File: src/rtl/placement_pkg.sv
// placement_pkg: grid/edge constants, evaluator FSM states and the unplaced sentinel
package placement_pkg;
  localparam int N       = 4;
  localparam int N_EDGE  = 19;
  localparam int EDGE_AW = 5;
  localparam int POS_AW  = 7;
  localparam int DW      = 32;
  localparam logic signed [DW-1:0] UNPLACED = -1;
  typedef enum logic [2:0] {IDLE, E_RD, A_RD, B_RD, DIFF, ACC, DONE} state_t;
  function automatic logic in_grid(input logic signed [DW-1:0] v);
    return (v >= 0) && (v < N);
  endfunction
endpackage

File: src/rtl/edge_dist.sv
// edge_dist: combinational per-edge distance terms and off-grid/unplaced flag
// Chebyshev term present only when COST_CHEBYSHEV_EN is defined.
module edge_dist
  import placement_pkg::*;
(
  input  logic signed [DW-1:0] ax_i,
  input  logic signed [DW-1:0] ay_i,
  input  logic signed [DW-1:0] bx_i,
  input  logic signed [DW-1:0] by_i,
  output logic signed [DW-1:0] man_o,
  output logic signed [DW-1:0] hop_o,
`ifdef COST_CHEBYSHEV_EN
  output logic signed [DW-1:0] cheb_o,
`endif
  output logic                 bad_o
);
  logic signed [DW-1:0] dx, dy, adx, ady;
  always_comb begin
    dx    = ax_i - bx_i;
    dy    = ay_i - by_i;
    adx   = dx < 0 ? -dx : dx;
    ady   = dy < 0 ? -dy : dy;
    man_o = adx + ady;
    hop_o = (adx >> 1) + {{(DW-1){1'b0}}, adx[0]} + (ady >> 1) + {{(DW-1){1'b0}}, ady[0]};
`ifdef COST_CHEBYSHEV_EN
    cheb_o = adx > ady ? adx : ady;
`endif
    bad_o = !(in_grid(ax_i) && in_grid(ay_i) && in_grid(bx_i) && in_grid(by_i));
  end
endmodule

File: src/rtl/placement_cost_eval.sv
// placement_cost_eval: walks the edge list, reads final positions, accumulates wirelength costs.
// Define COST_CHEBYSHEV_EN to add the cost_cheb accumulator and port.
module placement_cost_eval
  import placement_pkg::*;
(
  input  logic                      clk,
  input  logic                      reset_n,
  input  logic                      start,
  output logic                      busy,
  output logic                      done,
  output logic                      edge_re,
  output logic [EDGE_AW-1:0]        edge_addr,
  input  logic signed [DW-1:0]      edge_a,
  input  logic signed [DW-1:0]      edge_b,
  output logic                      pos_re,
  output logic [POS_AW-1:0]         pos_addr,
  input  logic signed [DW-1:0]      pos_x,
  input  logic signed [DW-1:0]      pos_y,
  output logic signed [DW-1:0]      cost_sum,
  output logic signed [DW-1:0]      cost_1hop,
  output logic signed [DW-1:0]      cost_max,
`ifdef COST_CHEBYSHEV_EN
  output logic signed [DW-1:0]      cost_cheb,
`endif
  output logic                      err,
  output logic [EDGE_AW-1:0]        err_edge
);
  state_t               state_q, state_d;
  logic [EDGE_AW-1:0]   i_q, i_d, err_edge_q, err_edge_d;
  logic [POS_AW-1:0]    b_q, b_d;
  logic signed [DW-1:0] ax_q, ax_d, ay_q, ay_d, man_q, man_d, hop_q, hop_d;
  logic signed [DW-1:0] sum_q, sum_d, hsum_q, hsum_d, max_q, max_d;
  logic                 bad_q, bad_d, err_q, err_d;
  logic signed [DW-1:0] man, hop;
  logic                 bad;
`ifdef COST_CHEBYSHEV_EN
  logic signed [DW-1:0] cheb, cheb_q, cheb_d, csum_q, csum_d;
`endif
  logic                 unused_hi;
  assign unused_hi = ^{edge_a[DW-1:POS_AW], edge_b[DW-1:POS_AW]};
  edge_dist u_dist (
    .ax_i  (ax_q),
    .ay_i  (ay_q),
    .bx_i  (pos_x),
    .by_i  (pos_y),
    .man_o (man),
    .hop_o (hop),
`ifdef COST_CHEBYSHEV_EN
    .cheb_o(cheb),
`endif
    .bad_o (bad)
  );
  always_comb begin
    state_d    = state_q;
    i_d        = i_q;
    b_d        = b_q;
    ax_d       = ax_q;
    ay_d       = ay_q;
    man_d      = man_q;
    hop_d      = hop_q;
    bad_d      = bad_q;
    sum_d      = sum_q;
    hsum_d     = hsum_q;
    max_d      = max_q;
    err_d      = err_q;
    err_edge_d = err_edge_q;
`ifdef COST_CHEBYSHEV_EN
    cheb_d     = cheb_q;
    csum_d     = csum_q;
`endif
    case (state_q)
      IDLE, DONE: if (start) begin
        sum_d      = '0;
        hsum_d     = '0;
        max_d      = '0;
        err_d      = 1'b0;
        err_edge_d = '0;
        i_d        = '0;
`ifdef COST_CHEBYSHEV_EN
        csum_d     = '0;
`endif
        state_d    = (N_EDGE == 0) ? DONE : E_RD;
      end
      E_RD: state_d = A_RD;
      A_RD: begin
        b_d     = edge_b[POS_AW-1:0];
        state_d = B_RD;
      end
      B_RD: begin
        ax_d    = pos_x;
        ay_d    = pos_y;
        state_d = DIFF;
      end
      DIFF: begin
        man_d   = man;
        hop_d   = hop;
        bad_d   = bad;
`ifdef COST_CHEBYSHEV_EN
        cheb_d  = cheb;
`endif
        state_d = ACC;
      end
      ACC: begin
        if (!bad_q) begin
          sum_d  = sum_q + man_q - 1;
          hsum_d = hsum_q + hop_q - 1;
          max_d  = man_q > max_q ? man_q : max_q;
`ifdef COST_CHEBYSHEV_EN
          csum_d = csum_q + cheb_q - 1;
`endif
        end else if (!err_q) begin
          err_d      = 1'b1;
          err_edge_d = i_q;
        end
        if (i_q == EDGE_AW'(N_EDGE - 1)) state_d = DONE;
        else begin
          i_d     = i_q + 1'b1;
          state_d = E_RD;
        end
      end
      default: state_d = IDLE;
    endcase
  end
  always_ff @(posedge clk or negedge reset_n) begin
    if (!reset_n) begin
      state_q    <= IDLE;
      i_q        <= '0;
      b_q        <= '0;
      ax_q       <= '0;
      ay_q       <= '0;
      man_q      <= '0;
      hop_q      <= '0;
      bad_q      <= 1'b0;
      sum_q      <= '0;
      hsum_q     <= '0;
      max_q      <= '0;
      err_q      <= 1'b0;
      err_edge_q <= '0;
`ifdef COST_CHEBYSHEV_EN
      cheb_q     <= '0;
      csum_q     <= '0;
`endif
    end else begin
      state_q    <= state_d;
      i_q        <= i_d;
      b_q        <= b_d;
      ax_q       <= ax_d;
      ay_q       <= ay_d;
      man_q      <= man_d;
      hop_q      <= hop_d;
      bad_q      <= bad_d;
      sum_q      <= sum_d;
      hsum_q     <= hsum_d;
      max_q      <= max_d;
      err_q      <= err_d;
      err_edge_q <= err_edge_d;
`ifdef COST_CHEBYSHEV_EN
      cheb_q     <= cheb_d;
      csum_q     <= csum_d;
`endif
    end
  end
  assign busy      = !(state_q == IDLE || state_q == DONE);
  assign done      = state_q == DONE;
  assign edge_re   = state_q == E_RD;
  assign edge_addr = i_q;
  assign pos_re    = state_q == A_RD || state_q == B_RD;
  assign pos_addr  = state_q == A_RD ? edge_a[POS_AW-1:0] : state_q == B_RD ? b_q : '0;
  assign cost_sum  = sum_q;
  assign cost_1hop = hsum_q;
  assign cost_max  = max_q;
`ifdef COST_CHEBYSHEV_EN
  assign cost_cheb = csum_q;
`endif
  assign err       = err_q;
  assign err_edge  = err_edge_q;
endmodule

File: config.mk
export PLATFORM = asap7
export DESIGN_NAME = placement_cost_eval
export DESIGN_NICKNAME = d
export VERILOG_FILES = /design/src/rtl/placement_pkg.sv /design/src/rtl/edge_dist.sv /design/src/rtl/placement_cost_eval.sv
export SDC_FILE = /design/constraint.sdc
export NUM_CORES = 1
export LEC_CHECK = 0
export ABC_AREA = 1
export BUFFER_PORTS_ARGS = -buffer_cell BUFx4_ASAP7_75t_R
export CAP_MARGIN = 20
export CORE_MARGIN = 1.2
export CORE_UTILIZATION = 37
export CORNER = BC
export CTS_BUF_LIST = BUFx8_ASAP7_75t_R
export DETAILED_ROUTE_END_ITERATION = 8
export PLACE_DENSITY_LB_ADDON = 0.3
export SYNTH_ARGS = -nofsm -noshare
export SYNTH_HDL_FRONTEND = slang
export SYNTH_SLANG_ARGS = --single-unit
File: constraint.sdc
# times in ps, capacitances in fF
create_clock -name clk -period 620 [get_ports clk]
set_clock_uncertainty 5 [all_clocks]
set_input_delay 62 -clock clk [delete_from_list [all_inputs] [get_ports clk]]
set_output_delay 62 -clock clk [all_outputs]
set_load 0.5 [all_outputs]
==> flow_results.org, run 1 <==
** Outcome
- Run status :: finished, final reports clean

** Clock network
- Worst skew pair latency :: 68 ps
- Clock buffers created by TritonCTS :: 34
- Number of buffers on the longest clock path :: 3
- The H-tree generated during clock tree synthesis spans 2 levels.
- TritonCTS built the clock tree.
- The tree is rooted in a BUFx8.
- Clock-pin slew on the worst setup and hold paths :: 11 ps
- CTS sink count :: 246

** GRT
- The number of global-route vias before repair was approximately 28k.
- Overall global routing resource usage :: 0.0879
- Leftover overflow at the end of global routing :: 0
- Maximum number of pins on one net before global-route repair :: 100
- The first global-routing pass estimated between 15000 and 20000 um of wire.

** Routing
- Dividing the detail-routed via count by the number of cells gives ~7.1.
- Final WL :: between 9000 and 10000 um
- The detail route stage leaves a number of antenna-violating nets equal to 0.
- Detail-routed net length per standard cell :: about 2.2 um
- 1st-iter DRT viols :: around 560
- Routed M2 length :: 4280 um
- For this run, design rule violations remaining after detail routing come to 0.
- Total iterations of the first detailed-routing run :: 4
- M4 wire len :: 634 um
- After detailed routing, no signal wire sits above M5.
- The routed design uses approximately 4700 um of M3 wire.
- DR vias :: 31.5k

** Job
- Max cap viols :: 0

** Place
- Number of buffers inserted by port buffering :: approximately 200
- Routability-driven placement finished with a final weighted congestion of roughly 0.6.
- Detail Placement HPWL :: approximately 8400 um
- In this run the cell area measured after placement is between 400 and 500 um^2.

** Final layout
- Compared with the post-synthesis result, the final layout area differs by 9.84%.
- Final design instance area without fill :: a little under 500 um^2
- Fraction of layout cells with a size suffix above 1 :: 0.256
- Post-layout nets :: between 4k and 5k
- Inserted Diodes :: 0

** STA
- For this run, the top clock speed supported by timing is between 1500 and 2000 MHz.
- The final number of hold-violating endpoints was 0.
- Setup violations remaining at the end of the flow were counted as 0.
- The worst path in the final design needs a cycle of just under 600 ps, including I/O delays and setup.
- Unrepaired setup endpoints after global routing :: false
- Of the available clock period, the critical path in the final layout requires 0.948.
- For the pin with the worst max-slew slack, the measured transition is roughly 280 ps.
- The final max-slew violation count was 0.
- Max_slew headroom :: 0.130

** Worst setup path
- Top cell family by delay on the critical path :: simple AND/OR/NAND/NOR gates
- Data arrival time of the critical path :: approximately 630 ps
- Critical-path top delay cell :: FAx1
- Critical path capture point type :: flop
- Worst-path fanout max :: 18
- The critical path in this run is classified as reg -> reg.
- Req. time, crit path :: around 670 ps
- Maximum cell stage delay along the critical path :: ~66 ps
- The number of buffers and inverters on the critical path is 4.
- In this design, the critical path's most frequently occurring cell is NAND2x1.
- The worst setup path is launched from a flop.

** Yosys
- In the synthesized netlist, the number of instances is 3718.
- List of most frequent post-synthesis cells :: INVx1 (531), NOR2x1 (500), NAND2x1 (419), XOR2x2 (301), OAI21x1 (271)
- Post-synthesis instance area :: roughly 440 um^2
- The synthesized design contains around 250 register bits.
- Of the post-synthesis cell area, the dominant cell type holds 0.213.
- Of all flip-flops after synthesis, the portion carrying an async set or reset was 1.00.
- Number of distinct library cells after synthesis :: 47
- Leading cell type by number of instances after synthesis :: INVx1
- The synthesized design spends more area on one cell type than any other, namely DFFASRHQNx1.
- Of the synthesized area, sequential elements account for 0.213.
- Syn Area/Cell :: 0.118 um^2
- For this run, the number of Yosys warnings is 1.
- Leading cell types by total area after synthesis :: DFFASRHQNx1 (21%), XOR2x2 (11%), NOR2x1 (10%)
- For this run, the leading register cell type out of synthesis is DFFASRHQNx1.

** Floorplan
- The floorplan has 126 rows.
- Die Y-Extent :: about 37 um
- For this configuration, the core starts out at a cell density of 0.375.
- Top-level port count :: roughly 250
- The die is around 37 um wide.
- The region available for standard cell placement spans between 1000 and 1500 um^2.
- The floorplan step defined a die boundary enclosing between 1000 and 1500 um^2.

** Worst hold path
- The tightest min-delay check is of the in -> reg type.
==> placed cells by master, fill, tap and decap left out, types with 205 or more instances in the layout <==
master,count
NAND2x1,419
AO21x1,258
TIEHIx1,246
AOI21x1,205
NOR2x1,500
OAI21x1,271
AND2x2,234
XOR2x2,301
DFFASRHQNx1,246
INVx1,540
==> logic make-up after synthesis <==
kind of cell | after synthesis | synth area share
and+or+nand+nor | 1467 | 0.318
AOI/OAI and AO/OA | 906 | 0.228
buffers and inverters | 655 | 0.0759
xor gates and xnor gates | 390 | 0.143
DFF | 246 | 0.213
adders and majority gates | 53 | 0.0216
other | 1 | 0.000100
==> per-layer routing <==
metal  global-route usage  vias up
M5                 0.0188        0
M1                      -    12500
M6                      0        0
M2                  0.220    17600
M3                  0.174     1225
M4                 0.0151      192
M7                      0        -
==> sequential cells by signal, summed over array words and instances (netlist names) <==
| name | cells |
|---|---|
| cost_sum | 32 |
| err | 1 |
| cost_1hop | 32 |
| ay_q | 32 |
| edge_addr | 5 |
| state_q | 3 |
| man_q | 32 |
| hop_q | 32 |
| bad_q | 1 |
| err_edge | 5 |
| ax_q | 32 |
| cost_max | 32 |
| b_q | 7 |
==> stage by stage <==
step	hold slack [ps]	TNS [ps]	utilization	setup WS, ps	std cells
6_report	9.86	0	0.411	32.2	4462
5_1_grt	2.75	0	0.411	0.835	4462
4_1_cts	0.929	0	0.411	21.3	4460
3_5_place_dp	33.2	-0.403	0.404	-0.403	4398
3_3_place_gp	32.9	0	0.404	2.78	4398
2_1_floorplan	31.9	0	-	36.1	3963
==> final cells by class <==
cell class	instances	area, um^2
inverters	541	23.9
tie cells	246	10.8
well taps	316	9.21
clock inverters	20	1.27
flip-flops and latches	246	93.3
clock buffers	41	7.17
fillers	6087	688
multi-input cells	2816	311
repair buffers	236	23.9
==> what timing repair did <==
| item | 4_1_cts | 5_1_grt |
|---|---|---|
| setup endpoints to repair | 0 | 3 |
| setup buffers | 0 | 2 |
| hold buffers | 1 | 0 |
| gates resized for setup | 0 | 0 |
| hold endpoints to repair | 8 | 0 |
==> final timing paths <==
kind | from | endpoint | slack, ps | cells past startpoint
worst min register to register | cost_max[26]$_DFFE_PN0P_ | cost_max[26]$_DFFE_PN0P_ | 33 | 1
max in group asynchronous | reset_n | ay_q[12]$_DFFE_PN0P_ | 446 | 3
worst min-delay path | pos_x[0] | ax_q[0]$_DFFE_PN0P_ | 10 | 2
worst max-delay path | ax_q[9]$_DFFE_PN0P_ | hop_q[29]$_DFFE_PN0P_ | 32 | 27
worst max register to register | ax_q[9]$_DFFE_PN0P_ | hop_q[29]$_DFFE_PN0P_ | 32 | 27
min in group asynchronous | reset_n | cost_1hop[30]$_DFFE_PN0P_ | 12 | 2
Power of run 1 is left out: the tool's default activity adds up to more than one toggle a clock period on the data nets, which glitch-free logic cannot reach.
==> run 2: changes to the inputs <==
--- a/config.mk
+++ b/config.mk
@@ -6,7 +6,7 @@
 export NUM_CORES = 1
 export LEC_CHECK = 0
 export ABC_AREA = 1
-export BUFFER_PORTS_ARGS = -buffer_cell BUFx4_ASAP7_75t_R
+export BUFFER_PORTS_ARGS = -buffer_cell BUFx2_ASAP7_75t_R
 export CAP_MARGIN = 20
 export CORE_MARGIN = 1.2
 export CORE_UTILIZATION = 37
==> flow_results.org, run 2 (synthesis results as in run 1) <==
** Outcome
- Run status :: finished, final reports clean

** Clock network
- Clock buffers created by TritonCTS :: 34 (unchanged)
- Number of buffers on the longest clock path :: 3 (unchanged)
- The clock insertion delay at the later pin of the skew report came to 69 ps (about the same).
- Clock-pin slew on the worst setup and hold paths :: 12 ps (about the same)
- The total number of clock tree sinks came to 246 (unchanged).
- TritonCTS clock tree :: built
- The post-CTS resize count is 0 (unchanged).
- In this run the clock root is driven by a BUFx8.
- CTS HTree Levels :: 2 (unchanged)

** Place
- RePlAce Congestion :: 0.596 (+0.35%)
- The count of buffers from port buffering was 198 (unchanged).
- Dpl cell area :: 467 um^2 (-1.1%)
- Detail Placement HPWL :: 8380 um (-0.20%)
- The worst slack at placement came to -9.43 ps (-9.02 ps).
- The placed cell count came to 4406 (+0.18%).

** GRT
- The maximum number of pins on one net before global-route repair came to 101 (+1.0%).
- The global router's overall resource usage was 0.0880 (about the same).
- The first-pass GRT wire length came to 15300 um (+0.18%).
- The number of global-route vias before repair is 28.7k (+1.0%).
- Leftover overflow at the end of global routing :: 0 (unchanged)

** Job
- The max-capacitance violation count was 0 (unchanged).

** Routing
- Detail-routed net length per standard cell :: 2.21 um (-0.98%)
- Total iterations of the first detailed-routing run :: 6 (+2)
- The via count of the routed design was 31.5k (-0.13%).
- Final routed DRC violation total :: 0 (unchanged)
- The sum of routed wire length over all layers is 9950 um (about the same).
- The vias per cell is 6.99 (-1.1%).
- 1st-iter DRT viols :: 518 (-6.8%)
- Number of nets still failing antenna checks after routing :: 0 (unchanged)

** Worst setup path
- Maximum cell stage delay along the critical path :: 51 ps (-15 ps)
- Tracing the worst setup path back leads to its startpoint at ay_q[0]$_DFFE_PN0P_.
- Worst-path fanout max :: 5 (-13)
- The slowest stage of the critical path is the DFFASRHQNx1 cell.
- Setup slack of the worst register-to-register path :: 35 ps (+2 ps)
- Critical path capture point :: hop_q[27]$_DFFE_PN0P_
- Start of the worst register-to-register path :: ay_q[0]$_DFFE_PN0P_
- Data arrival time of the critical path :: 633 ps (about the same)
- Worst reg2reg path endpoint :: hop_q[27]$_DFFE_PN0P_
- The cell that appears most often on the critical path is NAND2x1.
- STA classifies the critical path startpoint as a flop.
- STA classifies the critical path endpoint as a flop.
- Depth of the worst register-to-register path :: 28 (+3.7%)
- Req. time, crit path :: 668 ps (+2 ps)
- CP Class :: reg -> reg

** Floorplan
- Top-level port count :: 249 (unchanged)
- The die width was 36.8 um (unchanged).
- The die outline area was 1350 um^2 (unchanged).
- The starting utilization of the core area came to 0.375 (unchanged).
- The core region area is 1170 um^2 (unchanged).
- The number of core rows is 126 (unchanged).
- The chip height came to 36.8 um (unchanged).

** Final layout
- Post-layout nets :: 4330 (+1.0%)
- From synthesis to final layout, the design area changed by 9.22%.
- The share of layout cells above drive strength 1 came to 0.264 (+0.00793).
- The final cell count without fillers is 4504 (+0.94%).
- Most common cell after layout, fill and taps aside :: INVx1
- Final design instance area without fill :: 478 um^2 (-0.56%)
- Commonest non-fill, non-tap cells in the layout :: INVx1 (538), NOR2x1 (500), NAND2x1 (419)
- Final-layout fill cell count :: 6217 (+2.1%)
- Inserted Diodes :: 0 (unchanged)

** STA
- Max_slew headroom :: 0.288 (+0.157)
- Setup repair after global routing left no endpoint under its margin.
- Slew at the pin closest to its max-slew limit :: 228 ps (-50.4 ps)
- Minimum setup slack in the final design :: 34.6 ps (+2.41 ps)
- The post-route fraction of the period consumed by the critical path is 0.944 (-0.00389).
- The count of final setup violators was 0 (unchanged).
- The setup TNS after final layout is 0 ps (unchanged).
- The highest attainable clock frequency was 1710 MHz (+0.41%).
- The final max-slew violation count came to 0 (unchanged).
- The final number of hold-violating endpoints came to 0 (unchanged).
- The post-layout minimum cycle time is 585 ps (-2.41 ps).

** Worst hold path
- Class of the tightest hold or removal check :: in -> async
[run 2: cell count changes in the layout (fill, tap and decap cells not counted)]
cell	change
BUFx4	-197
BUFx6f	-2
INVx1	-2
INVx4	+2
BUFx3	+20
INVx2	+2
BUFx8	-2
INVx3	-2
BUFx2	+223
[run 2: per-layer routing]
layer,up-vias,global-route usage,wire (um)
M1,12600,-,-
M4,178,0.0161,696
M7,-,0,0
M3,1183,0.176,4760
M6,0,0,1
M5,6,0.0187,283
M2,17500,0.216,4200
[run 2: worst min path at each step]
stage | cells past startpoint | slack [ps] | endpoint
CTS | 2 | 0.1 | ay_q[13]$_DFFE_PN0P_
global placement | 1 | 33 | cost_max[17]$_DFFE_PN0P_
floorplan | 1 | 32 | cost_max[5]$_DFFE_PN0P_
global route | 2 | 2 | ay_q[13]$_DFFE_PN0P_
finish | 2 | 6 | cost_sum[30]$_DFFE_PN0P_
detailed placement | 1 | 33 | cost_max[17]$_DFFE_PN0P_
[run 2: final cells by class]
type                    instances  area (um^2)  share of cell area
well taps                     316         9.21              0.0193
tie cells                     246         10.8              0.0225
flip-flops and latches        246         93.3               0.195
clock inverters                20         1.33             0.00278
multi-input cells            2816          311               0.651
inverters                     541         23.9              0.0501
repair buffers                280         21.5              0.0451
clock buffers                  39         6.82              0.0143
[run 2: through the flow]
step	hold WS, ps	util
6_report	6.50	0.409
5_1_grt	2.00	0.409
4_1_cts	0.139	0.408
3_5_place_dp	33.2	0.400
3_3_place_gp	32.9	0.400
2_1_floorplan	31.9	-
[run 2: worst max-delay path: cells and delay by family, from the launching register on]
family | cells | cell delay [ps]
simple gates | 14 | 244
compound gates | 5 | 64
fa+ha+maj | 2 | 64
xor+xnor | 2 | 64
buf+inv | 5 | 71
flops | 1 | 51
[run 2: what timing repair did]
| action | in CTS | in global routing |
|---|---|---|
| endpoints found under the setup margin | 0 | 6 |
| setup buffers | 0 | 12 |
| hold endpoints to repair | 30 | 0 |
| hold buffers | 27 | 0 |
Power of run 2 is left out for the same reason.
==> run 3: changes to the inputs <==
--- a/config.mk
+++ b/config.mk
@@ -9,7 +9,7 @@
 export BUFFER_PORTS_ARGS = -buffer_cell BUFx2_ASAP7_75t_R
 export CAP_MARGIN = 20
 export CORE_MARGIN = 1.2
-export CORE_UTILIZATION = 37
+export CORE_UTILIZATION = 60
 export CORNER = BC
 export CTS_BUF_LIST = BUFx8_ASAP7_75t_R
 export DETAILED_ROUTE_END_ITERATION = 8
==> flow_results.org, run 3 (synthesis results as in run 1) <==
** Worst setup path
- Critical path's most frequent cell :: NOR2x1
- Req. time, crit path :: 667 ps (about the same)
- Startpoint type of the worst setup path :: flop
- Critical path capture point type :: flop
- Start of the worst register-to-register path :: ay_q[0]$_DFFE_PN0P_
- CP Class :: reg -> reg
- The biggest fanout along the worst timing path was 4 (-1).
- Setup slack of the worst register-to-register path :: 23 ps (-12 ps)
- Depth of the worst register-to-register path :: 28 (unchanged)
- For this design, the slowest cell found on the critical path is FAx1.
- The data arrival at the endpoint of the critical path is 644 ps (+11 ps).
- Worst reg2reg path endpoint :: hop_q[24]$_DFFE_PN0P_
- The stage delay of the slowest cell on the critical path is 76 ps (+25 ps).

** Routing
- 1st-iter DRT viols :: 526 (+1.5%)
- Total iterations of the first detailed-routing run :: 4 (-2)
- The sum of routed wire length over all layers came to 8940 um (-10%).
- The wire length per cell came to 2.03 um (-8.1%).
- The number of remaining DRC errors is 0 (unchanged).
- The vias per cell was 7.17 (+2.5%).
- Number of nets still failing antenna checks after routing :: 0 (unchanged)
- DR vias :: 31.6k (+0.19%)

** GRT
- The final global-route overflow total came to 0 (unchanged).
- The first-pass GRT wire length is 14200 um (-7.2%).
- The global router's overall resource usage was 0.123 (+0.0350).
- Maximum number of pins on one net before global-route repair :: 107 (+5.9%)
- Vias in the first global route :: 29.0k (+1.2%)

** Place
- The placed cell count came to 4328 (-1.8%).
- RePlAce Congestion :: 0.612 (+2.8%)
- The count of buffers from port buffering is 198 (unchanged).
- The HPWL after detailed placement is 7580 um (-9.5%).

** STA
- Slew at the pin closest to its max-slew limit :: 242 ps (+13.6 ps)
- The post-route fraction of the period consumed by the critical path was 0.963 (+0.0190).
- Final worst path period need :: 597 ps (+11.8 ps)
- The final max-slew violation count was 0 (unchanged).
- Unrepaired setup endpoints after global routing :: false
- Number of setup violations in the final report :: 0 (unchanged)
- The final hold slack is -0.792 ps (-7.29 ps).
- The final number of hold-violating endpoints was 1 (+1).
- Total negative setup slack :: 0 ps (unchanged)
- Max_slew headroom :: 0.245 (-0.0425)
- Achievable Freq :: 1670 MHz (-2.0%)

** Final layout
- Leaving out fill and tap cells, the most frequent cell in the layout is INVx1.
- Post-layout nets :: 4301 (-0.67%)
- Layout overhead on the synthesized area :: 8.06%
- Commonest non-fill, non-tap cells in the layout :: INVx1 (538), NOR2x1 (500), NAND2x1 (419)
- The diode insertion count for antenna repair was 0 (unchanged).
- Count of placed standard cells in the final layout, fillers left out :: 4404 (-2.2%)
- The share of layout cells above drive strength 1 is 0.259 (-0.00566).

** Clock network
- The number of levels the H-tree was split into came to 1 (-1).
- CTS sink count :: 246 (unchanged)
- TritonCTS clock tree :: built
- Clock-pin slew on the worst setup and hold paths :: 12 ps (about the same)
- The tree is rooted in a BUFx8.
- The CTS buffer count was 31 (-8.8%).
- Worst skew pair latency :: 71 ps (+2 ps)
- The worst-case clock buffer depth is 3 (unchanged).

** Floorplan
- Core Footprint :: 720 um^2 (-38%)
- Die Y-Extent :: 29.4 um (-20%)
- Area of the die :: 865 um^2 (-36%)
- Overall die width :: 29.4 um (-20%)
- The I/O pin count came to 249 (unchanged).
- The starting utilization of the core area was 0.608 (+0.233).
- The number of core rows was 99 (-21%).

** Job
- Max cap viols :: 0 (unchanged)

** Outcome
- The run finished, with violations left.
- The final reports fail on negative hold slack.

** Worst hold path
- Class of the tightest hold or removal check :: in -> async
-- run 3: cell count changes in the layout (fill, tap and decap cells not counted) --
cell	before	now
BUFx2	224	215
BUFx3	50	36
BUFx6f	5	2
BUFx8	39	37
INVx3	3	4
INVx4	3	0
INVx6	2	0
-- run 3: cell type report --
class / instances / area (um^2)
Multi-Input combinational cell: 2816 / 311
Fill cell: 4112 / 247
Sequential cell: 246 / 93.3
Inverter: 541 / 23.9
Timing Repair Buffer: 254 / 19.2
Tie cell: 246 / 10.8
Tap cell: 248 / 7.23
Clock buffer: 37 / 6.47
Clock inverter: 16 / 0.904
-- run 3: what timing repair did --
action | CTS | global route
hold buffers | 18 | 0
endpoints found under the hold margin | 18 | 0
setup endpoints to repair | 0 | 3
setup buffers | 0 | 5
resized for setup | 0 | 0
-- run 3: worst max-delay path by stage --
stage,slack [ps],cells after the start,end,startpoint
6_report,23,28,hop_q[24]$_DFFE_PN0P_,ay_q[0]$_DFFE_PN0P_
3_5_place_dp,-7,29,hop_q[29]$_DFFE_PN0P_,pos_x[0]
3_3_place_gp,2,29,hop_q[29]$_DFFE_PN0P_,pos_x[0]
5_1_grt,0.5,28,hop_q[24]$_DFFE_PN0P_,ay_q[0]$_DFFE_PN0P_
2_1_floorplan,36,27,hop_q[27]$_DFFE_PN0P_,pos_y[0]
4_1_cts,11,28,hop_q[29]$_DFFE_PN0P_,ax_q[0]$_DFFE_PN0P_
-- run 3: metrics by stage --
stage           util  area [um^2]  worst slack, ps
2_1_floorplan      -          448             36.1
3_3_place_gp   0.644          464             1.95
3_5_place_dp   0.644          464            -7.18
4_1_cts        0.656          472             11.4
5_1_grt        0.657          473            0.465
6_report       0.657          473             22.8
-- run 3: critical path, delay by kind of cell, from the launching register on --
kind                       cells  cell delay [ps]
xor gates and xnor gates       2               55
AOI/OAI and AO/OA              3               40
buffers and inverters          5               82
DFF                            1               51
and+or+nand+nor               16              242
adders and majority gates      2               98
-- run 3: routing by layer --
metal	wire length, um	share of wire	global-route usage
M2	3350	0.38	0.293
M3	4570	0.51	0.263
M4	761	0.085	0.0172
M6	1	0.00011	0.000142
M7	11	0.0012	0.00110
M5	235	0.026	0.0211
Power of run 3 is left out for the same reason.
